--- config.mk ---
export PLATFORM = asap7
export DESIGN_NAME = spi_slave_sync
export DESIGN_NICKNAME = d
export VERILOG_FILES = /design/src/rtl/spi_slave_sync.sv
export SDC_FILE = /design/constraint.sdc
export NUM_CORES = 1
export LEC_CHECK = 0
export ABC_AREA = 0
export BUFFER_PORTS_ARGS = -buffer_cell BUFx2_ASAP7_75t_R
export CAP_MARGIN = 10
export CORE_UTILIZATION = 63
export CORNER = WC
export DETAILED_ROUTE_END_ITERATION = 8
export MAX_ROUTING_LAYER = M5
export PLACE_DENSITY = 0.86
export SYNTH_ARGS = -nofsm -noshare
export SYNTH_HDL_FRONTEND = slang
export SYNTH_SLANG_ARGS = --single-unit
--- constraint.sdc ---
# times in ps, capacitances in fF
create_clock -name clk -period 910 [get_ports clk]
set_input_delay 45.5 -clock clk [delete_from_list [all_inputs] [get_ports clk]]
set_output_delay 45.5 -clock clk [all_outputs]
set_load 3 [all_outputs]
--- src/rtl/spi_slave_sync.sv ---
// rtl/spi_slave_sync.sv - oversampled SPI slave with SCLK/CSB/MOSI resynchronised into clk
//
// Optional feature macro: SPI_SLAVE_SYNC_PARITY_EN (each word is followed by an even parity bit)
//
// Ports:
//   clk, rst                        system clock (rising edge), asynchronous active-high reset
//   cfg_enable                      block enable, sampled when CSB falls
//   cfg_lsb_first, cfg_mode         bit order and {CPOL, CPHA}, latched for the whole frame
//   tx_data, tx_valid, tx_ready      next word to transmit; tx_ready pulses when consumed
//   rx_data, rx_valid, rx_ready      received word handshake
//   rx_overrun_it, tx_underrun_it,
//   frame_err_it, par_err_it         single-cycle event pulses
//   busy                            a frame is in progress
//   ms_csb, ms_sclk, ms_mosi         SPI pins from the master (asynchronous)
//   ms_miso, ms_miso_oe              registered MISO and its pad enable
module spi_slave_sync #(
    parameter int                    DATA_WIDTH  = 8,
    parameter int                    SYNC_STAGES = 2,
    parameter logic [DATA_WIDTH-1:0] TX_IDLE     = '1
) (
    input  logic                  clk,
    input  logic                  rst,
    input  logic                  cfg_enable,
    input  logic                  cfg_lsb_first,
    input  logic [1:0]            cfg_mode,
    input  logic [DATA_WIDTH-1:0] tx_data,
    input  logic                  tx_valid,
    output logic                  tx_ready,
    output logic [DATA_WIDTH-1:0] rx_data,
    output logic                  rx_valid,
    input  logic                  rx_ready,
    output logic                  rx_overrun_it,
    output logic                  tx_underrun_it,
    output logic                  frame_err_it,
    output logic                  par_err_it,
    output logic                  busy,
    input  logic                  ms_csb,
    input  logic                  ms_sclk,
    input  logic                  ms_mosi,
    output logic                  ms_miso,
    output logic                  ms_miso_oe
);

`ifdef SPI_SLAVE_SYNC_PARITY_EN
    localparam int FRAME_BITS = DATA_WIDTH + 1;
`else
    localparam int FRAME_BITS = DATA_WIDTH;
`endif
    localparam int              CW       = $clog2(FRAME_BITS);
    localparam int              IW       = $clog2(DATA_WIDTH);
    localparam logic [CW-1:0]   LAST_BIT = CW'(FRAME_BITS - 1);
    // Extra bit so DATA_WIDTH itself is representable when no parity bit widens the counter.
    localparam logic [CW:0]     DW_C     = (CW + 1)'(DATA_WIDTH);

    typedef enum logic {IDLE, XFER} state_t;

    logic [SYNC_STAGES-1:0] csb_sync, sclk_sync, mosi_sync;
    logic                   csb_d, sclk_d, mosi_r;
    logic                   csb_rise, csb_fall, sclk_rise, sclk_fall;

    state_t                 state;
    logic [CW-1:0]          bit_cnt;
    logic                   cpol_q, cpha_q, lsb_q;
    logic [DATA_WIDTH-1:0]  tx_word, rx_shift, rx_next, load_word;
    logic                   lead_ev, trail_ev, sample_ev, shift_ev;
    logic [IW-1:0]          rx_pos;

    // Edge pulses are registered so they line up with mosi_r, which carries the
    // same synchroniser delay as SCLK.
    always_ff @(posedge clk or posedge rst) begin
        if (rst) begin
            csb_sync  <= '1;
            sclk_sync <= '0;
            mosi_sync <= '0;
            csb_d     <= 1'b1;
            sclk_d    <= 1'b0;
            mosi_r    <= 1'b0;
            csb_rise  <= 1'b0;
            csb_fall  <= 1'b0;
            sclk_rise <= 1'b0;
            sclk_fall <= 1'b0;
        end else begin
            csb_sync  <= {csb_sync[SYNC_STAGES-2:0], ms_csb};
            sclk_sync <= {sclk_sync[SYNC_STAGES-2:0], ms_sclk};
            mosi_sync <= {mosi_sync[SYNC_STAGES-2:0], ms_mosi};
            csb_d     <= csb_sync[SYNC_STAGES-1];
            sclk_d    <= sclk_sync[SYNC_STAGES-1];
            mosi_r    <= mosi_sync[SYNC_STAGES-1];
            csb_rise  <= csb_sync[SYNC_STAGES-1] & ~csb_d;
            csb_fall  <= ~csb_sync[SYNC_STAGES-1] & csb_d;
            sclk_rise <= sclk_sync[SYNC_STAGES-1] & ~sclk_d;
            sclk_fall <= ~sclk_sync[SYNC_STAGES-1] & sclk_d;
        end
    end

    // Bit idx of word w in transmit order; idx == DATA_WIDTH is the parity slot.
    function automatic logic send_bit(input logic [DATA_WIDTH-1:0] w,
                                      input logic [CW-1:0]         idx,
                                      input logic                  lsb);
        logic [IW-1:0] pos;
        pos = lsb ? IW'(idx) : IW'(DATA_WIDTH - 1) - IW'(idx);
        if ({1'b0, idx} >= DW_C)
            send_bit = ^w;
        else
            send_bit = w[pos];
    endfunction

    always_comb begin
        lead_ev   = cpol_q ? sclk_fall : sclk_rise;
        trail_ev  = cpol_q ? sclk_rise : sclk_fall;
        sample_ev = cpha_q ? trail_ev : lead_ev;
        shift_ev  = cpha_q ? lead_ev : trail_ev;
        load_word = tx_valid ? tx_data : TX_IDLE;
        // Received bits go straight to their final position, so no reorder at completion.
        rx_pos    = lsb_q ? IW'(bit_cnt) : IW'(DATA_WIDTH - 1) - IW'(bit_cnt);
        rx_next   = rx_shift;
        if ({1'b0, bit_cnt} < DW_C)
            rx_next[rx_pos] = mosi_r;
    end

`ifdef SPI_SLAVE_SYNC_PARITY_EN
    logic par_err_r;
    assign par_err_it = par_err_r;
`else
    assign par_err_it = 1'b0;
`endif

    assign busy = (state == XFER);

    always_ff @(posedge clk or posedge rst) begin
        if (rst) begin
            state          <= IDLE;
            bit_cnt        <= '0;
            cpol_q         <= 1'b0;
            cpha_q         <= 1'b0;
            lsb_q          <= 1'b0;
            tx_word        <= '0;
            rx_shift       <= '0;
            rx_data        <= '0;
            rx_valid       <= 1'b0;
            ms_miso        <= 1'b0;
            ms_miso_oe     <= 1'b0;
            tx_ready       <= 1'b0;
            tx_underrun_it <= 1'b0;
            rx_overrun_it  <= 1'b0;
            frame_err_it   <= 1'b0;
`ifdef SPI_SLAVE_SYNC_PARITY_EN
            par_err_r      <= 1'b0;
`endif
        end else begin
            tx_ready       <= 1'b0;
            tx_underrun_it <= 1'b0;
            rx_overrun_it  <= 1'b0;
            frame_err_it   <= 1'b0;
`ifdef SPI_SLAVE_SYNC_PARITY_EN
            par_err_r      <= 1'b0;
`endif
            // A completion later in this block overrides the clear.
            if (rx_valid && rx_ready)
                rx_valid <= 1'b0;

            case (state)
                IDLE: begin
                    if (csb_fall && cfg_enable) begin
                        state          <= XFER;
                        cpol_q         <= cfg_mode[1];
                        cpha_q         <= cfg_mode[0];
                        lsb_q          <= cfg_lsb_first;
                        bit_cnt        <= '0;
                        tx_word        <= load_word;
                        tx_ready       <= tx_valid;
                        tx_underrun_it <= ~tx_valid;
                        ms_miso_oe     <= 1'b1;
                        // CPHA=0 has no shift edge before the first sample.
                        if (!cfg_mode[0])
                            ms_miso <= send_bit(load_word, '0, cfg_lsb_first);
                    end
                end
                XFER: begin
                    if (csb_rise) begin
                        state        <= IDLE;
                        ms_miso_oe   <= 1'b0;
                        ms_miso      <= 1'b0;
                        bit_cnt      <= '0;
                        frame_err_it <= (bit_cnt != '0);
                    end else if (sample_ev) begin
                        rx_shift <= rx_next;
                        if (bit_cnt == LAST_BIT) begin
                            bit_cnt        <= '0;
                            rx_data        <= rx_next;
                            rx_valid       <= 1'b1;
                            rx_overrun_it  <= rx_valid & ~rx_ready;
                            tx_word        <= load_word;
                            tx_ready       <= tx_valid;
                            tx_underrun_it <= ~tx_valid;
`ifdef SPI_SLAVE_SYNC_PARITY_EN
                            // In the parity slot rx_shift already holds the whole data word.
                            par_err_r      <= mosi_r ^ (^rx_shift);
`endif
                        end else begin
                            bit_cnt <= bit_cnt + 1'b1;
                        end
                    end else if (shift_ev) begin
                        ms_miso <= send_bit(tx_word, bit_cnt, lsb_q);
                    end
                end
                default: state <= IDLE;
            endcase
        end
    end

endmodule

--- asap7_excerpts/config.mk ---
# Some lines of asap7/config.mk
# A value set with ?= is a default, which the design's own settings replace.
export DONT_USE_CELLS          = *x1p*_ASAP7* *xp*_ASAP7*
export DONT_USE_CELLS          += SDF* ICG*
export IO_PLACER_H             ?= M4
export IO_PLACER_V             ?= M5
export MIN_ROUTING_LAYER       ?= M2
export MIN_CLK_ROUTING_LAYER   ?= M4
export MAX_ROUTING_LAYER       ?= M7
--- asap7_excerpts/tech.lef ---
# Some lines of asap7/lef/asap7_tech_1x_201209.lef
LAYER M2
  TYPE ROUTING ;
  DIRECTION HORIZONTAL ;
  WIDTH 0.018 ;
  PITCH 0.045 0.036 ;
END M2
LAYER M3
  TYPE ROUTING ;
  DIRECTION VERTICAL ;
  PITCH 0.036 ;
  WIDTH 0.018 ;
END M3
LAYER M4
  TYPE ROUTING ;
  DIRECTION HORIZONTAL ;
  PITCH 0.048 ;
  WIDTH 0.024 ;
END M4
LAYER M5
  TYPE ROUTING ;
  DIRECTION VERTICAL ;
  PITCH 0.048 ;
  WIDTH 0.024 ;
END M5
LAYER M6
  TYPE ROUTING ;
  DIRECTION HORIZONTAL ;
  PITCH 0.064 ;
  WIDTH 0.032 ;
END M6
LAYER M7
  TYPE ROUTING ;
  DIRECTION VERTICAL ;
  PITCH 0.064 ;
  WIDTH 0.032 ;
  TYPE ROUTING ;
  DIRECTION VERTICAL ;
END M7
# Some lines of asap7/lef/asap7sc7p5t_28_R_1x_220121a.lef
SITE asap7sc7p5t
  CLASS CORE ;
  SIZE 0.054 BY 0.270 ;
END asap7sc7p5t
--- asap7_excerpts/setRC.tcl ---
# Some lines of asap7/setRC.tcl
# Resistance in kohm and capacitance in fF, per um of wire. Final timing uses extracted values instead.
set_layer_rc -layer M2 -resistance 4.62311E-02 -capacitance 1.84542E-01
set_layer_rc -layer M3 -resistance 3.63251E-02 -capacitance 1.53955E-01
set_layer_rc -layer M4 -resistance 2.03083E-02 -capacitance 1.89434E-01
set_layer_rc -layer M5 -resistance 1.93005E-02 -capacitance 1.71593E-01
set_layer_rc -layer M6 -resistance 1.18619E-02 -capacitance 1.76146E-01
set_layer_rc -layer M7 -resistance 1.25311E-02 -capacitance 1.47030E-01
set_wire_rc -signal -resistance 3.23151E-02 -capacitance 1.73323E-01
set_wire_rc -clock -resistance 5.13971E-02 -capacitance 1.44549E-01
--- asap7_excerpts/cells.lib ---
/* Parts of the Liberty data used for synthesis and timing (excerpt, values as in the source). It
   holds, for a selection of cell families, the type with the most instances after synthesis of the
   first run. It also covers part of the worst setup path after synthesis of the first run. Some of
   that path's arcs have their delay table, with only the index points near the path's slews and
   loads. The other tables are samples, cut to their first index points. Units and nominal
   conditions, the same in each file, are given once. Everything else is left out. */
/* asap7/lib/NLDM/asap7sc7p5t_INVBUF_RVT_SS_nldm_220122.lib.gz */
library (asap7sc7p5t_INVBUF_RVT_SS_nldm_211120) {
  delay_model : table_lookup;
  capacitive_load_unit (1,ff);
  leakage_power_unit : "1pW";
  time_unit : "1ps";
  voltage_unit : "1V";
  input_threshold_pct_fall : 50;
  input_threshold_pct_rise : 50;
  nom_temperature : 100;
  nom_voltage : 0.63;
  output_threshold_pct_fall : 50;
  output_threshold_pct_rise : 50;
  slew_lower_threshold_pct_fall : 10;
  slew_lower_threshold_pct_rise : 10;
  slew_upper_threshold_pct_fall : 90;
  slew_upper_threshold_pct_rise : 90;
  operating_conditions (PVT_0P63V_100C) {
    process : 1;
    temperature : 100;
    voltage : 0.63;
  }
  lu_table_template (delay_template_7x7_x1) {
    variable_1 : input_net_transition;
    variable_2 : total_output_net_capacitance;
  }
  cell (BUFx6f_ASAP7_75t_R) {
    area : 0.1458;
    pin (Y) {
      direction : output;
      function : "A";
      timing () {
        related_pin : "A";
        timing_sense : positive_unate;
        timing_type : combinational;
        cell_fall (delay_template_7x7_x1) {
          index_1 ("20, 40, 80");
          index_2 ("5.76, 11.52");
          values ( \
            "32.1925, 37.8381", \
            "39.0962, 44.7122", \
            "49.4843, 55.4354" \
          );
        }
      }
    }
    pin (A) {
      direction : input;
      capacitance : 1.11924;
    }
  }
  cell (INVx1_ASAP7_75t_R) {
    area : 0.04374;
    leakage_power () {
      value : 707.158;
    }
    pin (Y) {
      direction : output;
      function : "!A";
    }
    pin (A) {
      direction : input;
      capacitance : 0.578766;
    }
  }
  cell (INVx2_ASAP7_75t_R) {
    area : 0.05832;
    pin (Y) {
      direction : output;
      function : "!A";
      timing () {
        related_pin : "A";
        timing_sense : negative_unate;
        timing_type : combinational;
        cell_rise (delay_template_7x7_x1) {
          index_1 ("20, 40, 80, 160");
          index_2 ("2.88, 5.76, 11.52");
          values ( \
            "19.3887, 28.6687, 47.0249", \
            "26.0429, 36.1645, 54.5015", \
            "34.8508, 49.1032, 69.9361", \
            "46.119, 65.9546, 95.3076" \
          );
        }
      }
    }
    pin (A) {
      direction : input;
      capacitance : 1.10936;
    }
  }
}
/* asap7/lib/NLDM/asap7sc7p5t_OA_RVT_SS_nldm_211120.lib.gz */
library (asap7sc7p5t_OA_RVT_SS_nldm_211120) {
  lu_table_template (delay_template_7x7_x1) {
    variable_1 : input_net_transition;
    variable_2 : total_output_net_capacitance;
  }
  cell (OA211x2_ASAP7_75t_R) {
    area : 0.11664;
    pin (Y) {
      direction : output;
      function : "(A1 * B * C) + (A2 * B * C)";
      timing () {
        related_pin : "A1";
        timing_sense : positive_unate;
        timing_type : combinational;
        cell_fall (delay_template_7x7_x1) {
          index_1 ("5, 10, 20");
          index_2 ("1.44, 2.88");
          values ( \
            "48.7493, 54.8439", \
            "49.9649, 56.0692", \
            "52.2261, 58.3237" \
          );
        }
      }
    }
    pin (A1) {
      direction : input;
      capacitance : 0.452518;
    }
    pin (A2) {
      direction : input;
      capacitance : 0.481403;
    }
    pin (B) {
      direction : input;
      capacitance : 0.364942;
    }
    pin (C) {
      direction : input;
      capacitance : 0.375156;
    }
  }
}
/* asap7/lib/NLDM/asap7sc7p5t_SEQ_RVT_SS_nldm_220123.lib */
library (asap7sc7p5t_SEQ_RVT_SS_nldm_220123) {
  lu_table_template (delay_template_7x7) {
    variable_1 : input_net_transition;
    variable_2 : total_output_net_capacitance;
  }
  power_lut_template (passive_power_template_7x1) {
    variable_1 : input_transition_time;
  }
  cell (DFFASRHQNx1_ASAP7_75t_R) {
    area : 0.37908;
    leakage_power () {
      value : 4004.39;
    }
    pin (QN) {
      direction : output;
      function : "IQN";
      timing () {
        related_pin : "CLK";
        timing_sense : non_unate;
        timing_type : rising_edge;
        cell_fall (delay_template_7x7) {
          index_1 ("5, 10");
          index_2 ("2.88, 5.76");
          values ( \
            "103.894, 124.444", \
            "105.75, 126.286" \
          );
        }
      }
    }
    pin (CLK) {
      direction : input;
      capacitance : 0.433982;
      internal_power () {
        when : "(!D * !RESETN * !SETN * !QN)";
        rise_power (passive_power_template_7x1) {
          index_1 ("5, 10");
          values ( \
            "0.212268, 0.210696" \
          );
        }
      }
    }
    pin (D) {
      direction : input;
      capacitance : 0.527811;
    }
    pin (RESETN) {
      direction : input;
      capacitance : 0.704025;
    }
    pin (SETN) {
      direction : input;
      capacitance : 1.02641;
    }
    ff (IQN,IQNN) {
      clear : "!SETN";
      clocked_on : "CLK";
      next_state : "!D";
      preset : "!RESETN";
    }
  }
}
/* asap7/lib/NLDM/asap7sc7p5t_SIMPLE_RVT_SS_nldm_211120.lib.gz */
library (asap7sc7p5t_SIMPLE_RVT_SS_nldm_211120) {
  lu_table_template (delay_template_7x7_x1) {
    variable_1 : input_net_transition;
    variable_2 : total_output_net_capacitance;
  }
  power_lut_template (power_template_7x7_x1) {
    variable_1 : input_transition_time;
    variable_2 : total_output_net_capacitance;
  }
  cell (AND2x2_ASAP7_75t_R) {
    area : 0.08748;
    leakage_power () {
      value : 2258.46;
    }
    pin (Y) {
      direction : output;
      function : "(A * B)";
      internal_power () {
        related_pin : "B";
        rise_power (power_template_7x7_x1) {
          index_1 ("5, 10");
          index_2 ("1.44, 2.88, 5.76");
          values ( \
            "0.138848, 0.144898, 0.150271", \
            "0.13715, 0.142799, 0.148319" \
          );
        }
      }
    }
    pin (A) {
      direction : input;
      capacitance : 0.447496;
    }
    pin (B) {
      direction : input;
      capacitance : 0.490388;
    }
  }
  cell (NAND2x2_ASAP7_75t_R) {
    area : 0.1458;
    pin (Y) {
      direction : output;
      function : "(!A) + (!B)";
      timing () {
        related_pin : "B";
        timing_sense : negative_unate;
        timing_type : combinational;
        cell_fall (delay_template_7x7_x1) {
          index_1 ("40, 80");
          index_2 ("2.88, 5.76");
          values ( \
            "22.8616, 30.7435", \
            "29.7979, 40.5806" \
          );
        }
      }
    }
    pin (A) {
      direction : input;
      capacitance : 1.79122;
    }
    pin (B) {
      direction : input;
      capacitance : 1.91095;
    }
  }
  cell (OR3x2_ASAP7_75t_R) {
    area : 0.10206;
    pin (Y) {
      direction : output;
      function : "(A) + (B) + (C)";
      timing () {
        related_pin : "A";
        timing_sense : positive_unate;
        timing_type : combinational;
        cell_fall (delay_template_7x7_x1) {
          index_1 ("20, 40");
          index_2 ("1.44, 2.88, 5.76, 11.52");
          values ( \
            "54.0732, 60.5037, 70.6478, 87.3701", \
            "59.2447, 65.664, 75.7995, 92.5381" \
          );
        }
      }
    }
    pin (A) {
      direction : input;
      capacitance : 0.54974;
    }
    pin (B) {
      direction : input;
      capacitance : 0.50876;
    }
    pin (C) {
      direction : input;
      capacitance : 0.538296;
    }
  }
}
-- Use of the excerpt's cells after synthesis of the first run
- instances and area (library cell ; number ; area (um^2)):
    DFFASRHQNx1 ; 51 ; 19.333
    INVx1 ; 40 ; 1.750
    AND2x2 ; 23 ; 2.012
    OA211x2 ; 10 ; 1.166
    BUFx6f ; 3 ; 0.437
    INVx2 ; 2 ; 0.117
    NAND2x2 ; 1 ; 0.146
    OR3x2 ; 1 ; 0.102
    other types (28) ; 147 ; 15.703
    total ; 278 ; 40.766

-- Worst setup path after synthesis of the first run, arc by arc
No wires, ideal clock.
- kind: reg2reg
- launch clock arrival: 0.0 ps
- arc by arc (library cell ; timing arc ; transitions ; input transition (ps) ; load (fF) ; cell delay (ps) ; output arrival (ps)):
    DFFASRHQNx1 ; CLK->QN ; rise->fall ; 0.0 ; 4.40 ; 112.9 ; 112.9
    INVx2 ; A->Y ; fall->rise ; 74.3 ; 6.42 ; 49.6 ; 162.4
    NAND2x2 ; B->Y ; rise->fall ; 61.7 ; 4.09 ; 30.6 ; 193.1
    OR3x2 ; A->Y ; fall->fall ; 35.4 ; 3.43 ; 66.4 ; 259.5
    BUFx6f ; A->Y ; fall->fall ; 33.6 ; 6.14 ; 37.2 ; 296.7
    OA211x2 ; A1->Y ; fall->fall ; 18.0 ; 1.06 ; 50.2 ; 346.9
    AOI21x1 ; B->Y ; fall->rise ; 22.7 ; 0.53 ; 18.8 ; 365.7
- arrival: 365.7 ps
- data required time: 873.4 ps
- setup slack: 507.7 ps

==> results of run 1 <==
[kinds of logic after synthesis]
logic type,synth area share
compound gates,0.255
xor+xnor,0.0122
buf+inv,0.0837
flops,0.474
other cells,0.00215
simple gates,0.173
[Yosys cell counts, types with 2 or more instances]
library cell | instances | area, um^2
AO21x1 | 10 | 0.875
DFFASRHQNx1 | 51 | 19.3
AOI21x1 | 15 | 1.75
AOI22x1 | 8 | 1.17
AO221x1 | 6 | 0.875
INVx1 | 40 | 1.75
AOI211x1 | 2 | 0.350
NOR2x1 | 8 | 0.700
AND3x1 | 8 | 0.700
OA21x2 | 22 | 2.25
BUFx3 | 3 | 0.262
INVx2 | 2 | 0.117
BUFx6f | 3 | 0.437
AND2x2 | 23 | 2.01
BUFx2 | 10 | 0.729
OR3x1 | 18 | 1.57
AO22x1 | 2 | 0.262
NAND2x1 | 12 | 1.05
OA211x2 | 10 | 1.17
OA31x2 | 3 | 0.656
OAI21x1 | 5 | 0.583
XOR2x2 | 2 | 0.321
AND5x1 | 2 | 0.233
[routing by layer]
| layer | routed length [um] | vias up | global-route usage |
|---|---|---|---|
| M3 | 340 | 189 | 0.186 |
| M4 | 77 | 21 | 0.0237 |
| M2 | 226 | 1537 | 0.185 |
| M7 | 0 | - | - |
| M1 | - | 1086 | - |
| M6 | 0 | 0 | - |
| M5 | 17 | 0 | 0.0251 |
[worst paths after layout]
check,from,end,cells after the start
worst min register to register,mosi_sync[1],mosi_r,1
max in group asynchronous,rst,rx_shift[4],4
worst max-delay path,bit_cnt[1],tx_ready,4
worst max register to register,bit_cnt[1],tx_ready,4
worst min-delay path,cfg_lsb_first,lsb_q,3
min in group asynchronous,rst,tx_word[7],3
[flip-flops by register name, indices dropped and copies added (netlist names), 2 cells and up]
register,cells
rx_data,8
rx_shift,8
tx_word,8
bit_cnt,3
csb_sync,2
mosi_sync,2
sclk_sync,2
[stage by stage]
| stage | instances | power (mW) |
|---|---|---|
| global route | 437 | 0.161 |
| global placement | 404 | 0.131 |
| floorplan | 328 | 0.127 |
| detailed placement | 404 | 0.132 |
| CTS | 436 | 0.155 |
| finish | 437 | 0.155 |
[final cells by class]
cell class,instances,area share
Clock buffer,5,0.00758
Clock inverter,3,0.00485
Inverter,42,0.0391
Multi-Input combinational cell,166,0.373
Sequential cell,51,0.402
Tap cell,58,0.0352
Tie cell,52,0.0473
Timing Repair Buffer,60,0.0910
[worst register-to-register path, stage delays in order, from the launching register on]
cell	delay, ps
DFFASRHQNx1	178
NOR2x1	105
AND2x2	78
AO21x1	99
AND2x2	60
[timing repair]
action                    CTS  global route
hold buffers               24             1
gates resized for setup     0             0
hold endpoints to repair   43             1
[layout by cell type (no fill, tap or decap), types with 2 or more instances in the layout]
| cell type | count |
|---|---|
| AND2x2 | 23 |
| AND3x1 | 8 |
| AND5x1 | 2 |
| AO21x1 | 10 |
| AO221x1 | 6 |
| AO22x1 | 2 |
| AOI211x1 | 2 |
| AOI21x1 | 15 |
| AOI22x1 | 8 |
| BUFx2 | 65 |
| DFFASRHQNx1 | 51 |
| INVx1 | 39 |
| INVx2 | 3 |
| INVx3 | 2 |
| NAND2x1 | 12 |
| NOR2x1 | 8 |
| OA211x2 | 10 |
| OA21x2 | 22 |
| OA31x2 | 3 |
| OAI21x1 | 5 |
| OR3x1 | 18 |
| TIEHIx1 | 51 |
| XOR2x2 | 2 |
[report_power, final]
part	leakage (nW)	internal (mW)	switching [mW]	total (mW)
Combinational	314	0.0331	0.0328	0.0663
Clock	8.25	0.00576	0.0164	0.0222
Sequential	121	0.0544	0.0120	0.0665
==> results_dict.tcl, run 1 <==
set metrics [dict create \
    status "complete, no violations" \
    clk_path_buf_depth 2 \
    fin_util 0.768 \
    drt_wl_total_um 663 \
    max-vdd-ir-drop_uv 970 \
    whs_ps 8.23 \
    clock_latency_ps 87 \
    crit_slowest_cell "DFFASRHQNx1" \
    required_ps 971 \
    port_buffers 34 \
    yosysSeqAreaShare 0.474 \
    antenna_left 0 \
    synth.avg_cell_area_um2 0.147 \
    startpoint_type "flop" \
    setup_tns_ps 0 \
    finalHoldViolations 0 \
    layout-drive-gt1-share 0.356 \
    postCtsSetupBuffers 0 \
    dpl_cell_area_um2 45.7 \
    crit_family "simple AND/OR/NAND/NOR gates" \
    die_area_um2 101 \
    coreArea_um2 62.6 \
    multiInputGateArea_um2 17.9 \
    ctsRootBufferMaster "BUFx2" \
    synthFlopType "DFFASRHQNx1" \
    grt_pass1_wl_mm 1.15 \
    grtUsageTotal 0.113 \
    drv_slew 0 \
    row_count 29 \
    via_count 2833 \
    syn_area_um2 40.8 \
    critPathBufInv 0 \
    fillers 284 \
    syn_inst 278 \
    finClkSkew_ps 10.3 \
    crit_path_end_kind "flop" \
    start_util 0.651 \
    fp.dieW_um 10.0 \
    grt_overflow 0 \
    fin_nets 397 \
    slew-limit-headroom 0.379 \
    ys_ff_latch 51 \
    diodes 0 \
    die_h_um 10.0 \
    critPathArrivalTime_ps 607 \
    seqCellArea_um2 19.3 \
    critical_path.most_common_cell "AND2x2" \
    worst_hold_path_type "input pin to flop" \
    grt_max_degree 30 \
    cts_tree "built" \
    synth_cell_types 36 \
    num_io_pins 36 \
    powerDensity_mw_per_mm2 3220 \
    cap_violations 0 \
    power.leakage_nw 443 \
    grt_setup_unrepaired "false" \
    path_cells "NOR2x1, AND2x2, AO21x1, AND2x2" \
    crit_type "flop to flop" \
    drc_errors 0 \
    slowest_delay_ps 178 \
    max_freq_mhz 1830 \
    pre_cts_ws_ps 381 \
    yosysWarnings 1 \
    routedWlPerCell_um 1.52 \
    fin_crit_sh 0.600 \
    gp_congestion 0.560 \
    clk_pin_slew_ps 72 \
    grt_pass1_vias 2732 \
    reg2reg_slack_ps 364 \
    design_area_um2 48.1 \
    synthArstFlopShare 1.00 \
    cts_buffers 5 \
    drtPass1Iterations 4 \
    cts_max_level 2 \
    viasPerCell 6.48 \
    fin_ws_ps 364 \
    cts_sinks 51 \
    setup_viol 0 \
    drtIter0Drc 95 \
    area_growth_pct 18.0 \
    hpwl_um 492 \
    cp_max_fo 15 \
    finalWorstPathRequiredPeriod_ps 546 \
    worst_pin_slew_ps 199 \
]
(Power assumes the default switching activity.)
==> run 2: changes to the inputs <==
- CORE_UTILIZATION: 63 -> 53
- PLACE_DENSITY: 0.86 -> 0.78
- clock period: 910 -> 442 ps (I/O delays scaled with it)
==> run 2 against run 1 <==
Maximum frequency increased by 27%. Non-clock buffer count rose by 30. Cell count rose by 8.2%. Worst hold slack worse by 5.3 ps. Register-to-register slack got worse by 350 ps. Clock skew rose by 0.33 ps. Sequential share of layout area decreased by 2.2 points. Critical endpoint is now rx_shift[3].
==> results_dict.tcl, run 2 (same netlist as run 1, synthesis figures left out) <==
set metrics [dict create \
    status "complete, no violations" \
    total_power_uw 338 \
    finalWorstPathRequiredPeriod_ps 429 \
    powerDensity_mw_per_mm2 6650 \
    port_buffers 34 \
    cts_buffers 5 \
    crit_type "flop to flop" \
    worst_hold_path_type "input pin to flop" \
    grt_max_degree 27 \
    num_io_pins 36 \
    dpl_cell_area_um2 47.0 \
    fin_crit_sh 0.970 \
    design_area_um2 50.9 \
    viasPerCell 6.15 \
    antenna_left 0 \
    cts_max_level 2 \
    die_h_um 10.8 \
    critPathArrivalTime_ps 492 \
    area_growth_pct 24.9 \
    clk_path_buf_depth 2 \
    grt_pass1_wl_mm 1.17 \
    drtPass1Iterations 4 \
    crit_path_end_kind "flop" \
    drc_errors 0 \
    cts_tree "built" \
    row_count 32 \
    mostFrequentLayoutCells "BUFx2 (90), DFFASRHQNx1 (51), TIEHIx1 (51)" \
    ctsRootBufferMaster "BUFx2" \
    layout_commonest_cell "BUFx2" \
    die_area_um2 116 \
    drtIter0Drc 68 \
    fp.dieW_um 10.8 \
    drt_wl_total_um 695 \
    grtUsageTotal 0.103 \
    clock_latency_ps 86 \
    fin_nets 427 \
    required_ps 505 \
    layout-drive-gt1-share 0.403 \
    fin_util 0.678 \
    cp_max_fo 16 \
    drv_slew 0 \
    power.leakage_nw 493 \
    setup_viol 0 \
    startpoint_type "flop" \
    coreArea_um2 75.1 \
    finalHoldViolations 0 \
    grt_pass1_vias 2691 \
    routedWlPerCell_um 1.47 \
    grt_overflow 0 \
    cts_sinks 51 \
    gp_congestion 0.593 \
    worst_pin_slew_ps 183 \
    whs_ps 2.90 \
    diodes 0 \
    clk_pin_slew_ps 69 \
    start_util 0.543 \
    finClkSkew_ps 10.6 \
    hpwl_um 515 \
    max-vdd-ir-drop_uv 2170 \
    via_count 2909 \
    max_freq_mhz 2330 \
    reg_top3 "rx_data (8), rx_shift (8), tx_word (8)" \
    cap_violations 0 \
    slew-limit-headroom 0.428 \
]
==> run 2: changes by cell type in the layout (fill, tap and decap cells not counted), sizes merged <==
cell,change
BUF,+32
INV,-2
==> run 2: critical path, cell delays in order (launching register included) <==
cell and delay [ps]:
DFFASRHQNx1 126, XOR2x2 58, AND2x4 32, OR3x2 88, BUFx6f 50, NAND2x1 18, OA21x2 34
==> run 2: layout make-up <==
type | instances | area, um^2
inverter | 42 | 1.88
tie | 52 | 2.27
clock buffer | 7 | 0.744
sequential | 51 | 19.3
tap | 64 | 1.87
clock inverter | 1 | 0.0729
fill | 403 | 24.2
timing repair buffer | 90 | 6.81
multi-input combinational | 166 | 17.9
==> run 2: report_power, final <==
part	leakage (nW)	switching [mW]	internal, mW
combinational	359	0.0792	0.0751
sequential	121	0.0155	0.112
clock	13.3	0.0327	0.0234
==> run 2: worst paths after layout <==
| check | startpoint | to | slack [ps] | cells after the start |
|---|---|---|---|---|
| min in group asynchronous | rst | sclk_sync[0] | 17 | 4 |
| max in group asynchronous | rst | rx_shift[0] | 264 | 5 |
| setup reg to reg | cpha_q | rx_shift[3] | 13 | 6 |
| setup / recovery | cpha_q | rx_shift[3] | 13 | 6 |
| hold / removal | tx_data[7] | tx_word[7] | 3 | 5 |
| hold reg to reg | csb_sync[0] | csb_sync[1] | 65 | 1 |
==> run 2: repair_timing <==
action	in CTS	in global routing
setup buffers	0	1
hold endpoints to repair	44	3
resized for setup	0	0
setup endpoints to repair	0	3
hold buffers	38	3
==> run 2: metrics by stage <==
stage / std cells / setup TNS, ps / worst slack (ps)
final: 473 / 0 / 13.2
after global placement: 423 / 0 / 22.6
after global routing: 473 / -0.639 / -0.435
after CTS: 469 / 0 / 12.5
after detailed placement: 423 / 0 / 20.6
after floorplan: 328 / 0 / 39.7
==> run 2: routing by layer <==
layer / GRT usage / up-vias / wire length (um)
M1: - / 1145 / -
M2: 0.170 / 1592 / 256
M3: 0.170 / 149 / 362
M4: 0.0226 / 23 / 57
M5: 0.0198 / 0 / 19
M6: - / 0 / 0
M7: - / - / 0
==> run 3: changes to the inputs <==
- CTS_CLUSTER_SIZE: not set -> 30
- PLACE_DENSITY: 0.78 -> not set
- PLACE_DENSITY_LB_ADDON: not set -> 0.15
==> run 3 against run 2 <==
Design area is 0.20% higher. Via count is 2.7% lower. Wire length stayed put. Power is 1.2% lower. Critical path depth stayed put. Die area stayed put. Critical path type unchanged. Worst hold slack worse by 2.2 ps. Maximum frequency is 0.81% lower. Largest cell class unchanged. Combinational power hardly changed. Flip-flop and latch count stayed put. Count of clock-buffer cells in the layout is 1 higher. Non-clock buffer count is 2 higher.
==> results_dict.tcl, run 3 (same netlist as run 1, synthesis figures left out) <==
set metrics [dict create \
    post_cts_resized 0 \
    ctsRootBufferMaster "BUFx2" \
    startpoint_type "flop" \
    drv_slew 0 \
    fp.dieW_um 10.8 \
    drc_errors 0 \
    gp_congestion 0.594 \
    grt_pass1_wl_mm 1.20 \
    max-vdd-ir-drop_uv 1860 \
    cts_sinks 51 \
    m3_wirelength_um 372 \
    hpwl_um 524 \
    cts_buffers 5 \
    num_io_pins 36 \
    slew-limit-headroom 0.376 \
    viasPerCell 5.96 \
    crit_type "flop to flop" \
    grt_pass1_vias 2775 \
    reg_top3 "rx_data (8), rx_shift (8), tx_word (8)" \
    die_area_um2 116 \
    drtPass1Iterations 4 \
    row_count 32 \
    grtUsageTotal 0.105 \
    slowest_delay_ps 126 \
    via_count 2830 \
    max_freq_mhz 2310 \
    critPathArrivalTime_ps 490 \
    critPathBufInv 1 \
    setup_viol 0 \
    cp_max_fo 15 \
    drt_wl_total_um 695 \
    powerDensity_mw_per_mm2 6560 \
    status "complete, no violations" \
    crit_slowest_cell "DFFASRHQNx1" \
    coreArea_um2 75.1 \
    cts_max_level 2 \
    mostFrequentLayoutCells "BUFx2 (94), DFFASRHQNx1 (51), TIEHIx1 (51)" \
    multiInputGateArea_um2 17.9 \
    die_h_um 10.8 \
    drtIter0Drc 81 \
    path_cells "XOR2x2, AND2x4, OR3x2, BUFx2, NAND2x1, OA21x2" \
    start_util 0.543 \
    clk_pin_slew_ps 66 \
    layout-drive-gt1-share 0.406 \
    area_growth_pct 25.1 \
    port_buffers 34 \
    wl_m4_um 58 \
    crit_family "simple AND/OR/NAND/NOR gates" \
    required_ps 500 \
    diodes 0 \
    antenna_left 0 \
    fin_crit_sh 0.978 \
    finClkSkew_ps 9.49 \
    worst_hold_path_type "input pin to asynchronous set/reset pin" \
    crit_path_end_kind "flop" \
    power.leakage_nw 496 \
    cts_tree "built" \
    setup_tns_ps 0 \
    cap_violations 0 \
    grt_max_degree 31 \
    drt-m2-wl_um 243 \
    grt_overflow 0 \
    fillers 425 \
    layout_commonest_cell "BUFx2" \
    finalHoldViolations 0 \
    clk_path_buf_depth 2 \
    fin_nets 429 \
    worst_pin_slew_ps 200 \
    clock_latency_ps 85 \
    grt_setup_unrepaired "false" \
    seqCellArea_um2 19.3 \
    finalWorstPathRequiredPeriod_ps 432 \
    total_power_uw 334 \
    routedWlPerCell_um 1.46 \
]
run 3: cell types whose count changed in the layout (fill, tap and decap cells not counted):
cell / previous run / this run
BUFx2: 90 / 94
BUFx3: 2 / 1
BUFx6f: 3 / 4
BUFx8: 1 / 0
INVx3: 1 / 0
run 3: per-layer routing:
metal	up-vias	part of all wire	global-route usage
M2	1536	0.35	0.169
M3	121	0.54	0.174
M6	0	0	-
M4	22	0.083	0.0269
M1	1151	-	-
M5	0	0.030	0.0224
M7	-	0	-
run 3: power by group:
part / internal (mW) / leakage (nW) / switching (mW) / total (mW)
sequential: 0.112 / 121 / 0.0167 / 0.129
clock: 0.0199 / 10.8 / 0.0310 / 0.0510
combinational: 0.0761 / 364 / 0.0782 / 0.155
total: 0.208 / 496 / 0.126 / 0.334
run 3: path summary, 6_finish.rpt:
| kind | start | endpoint | slack [ps] | cells past startpoint |
|---|---|---|---|---|
| min in group clk | rx_ready | rx_valid | 8 | 5 |
| worst min-delay path | rst | sclk_sync[0] | 0.7 | 3 |
| worst min register to register | sclk_sync[0] | sclk_sync[1] | 65 | 1 |
| max in group asynchronous | rst | rx_shift[2] | 287 | 4 |
| worst max-delay path | cpha_q | rx_shift[7] | 10 | 6 |
| worst max register to register | cpha_q | rx_shift[7] | 10 | 6 |
run 3: area by class of cell:
class | instances | share of cell area
Sequential cell | 51 | 0.379
Clock buffer | 8 | 0.0140
Tap cell | 64 | 0.0366
Multi-Input combinational cell | 166 | 0.352
Tie cell | 52 | 0.0446
Timing Repair Buffer | 92 | 0.137
Inverter | 42 | 0.0369
run 3: stage by stage:
step,setup slack (ps),hold WS [ps],utilization,std cells,cell area (um^2)
2_1_floorplan,39.7,3.24,-,328,43.0
3_3_place_gp,18.5,28.8,0.628,424,47.2
3_5_place_dp,17.5,29.2,0.628,424,47.2
4_1_cts,3.77,0.139,0.671,467,50.4
5_1_grt,2.37,1.21,0.679,475,51.0
6_report,9.70,0.701,0.679,475,51.0
run 3: what timing repair did:
action                     CTS  global route
setup buffers                0             3
hold endpoints to repair    45             5
hold buffers                35             5
setup endpoints to repair    0             4
run 3: worst reg2reg max path: stages, from the launching register on:
cell	delay (ps)
DFFASRHQNx1	126
XOR2x2	58
AND2x4	32
OR3x2	83
BUFx2	54
NAND2x1	17
OA21x2	34
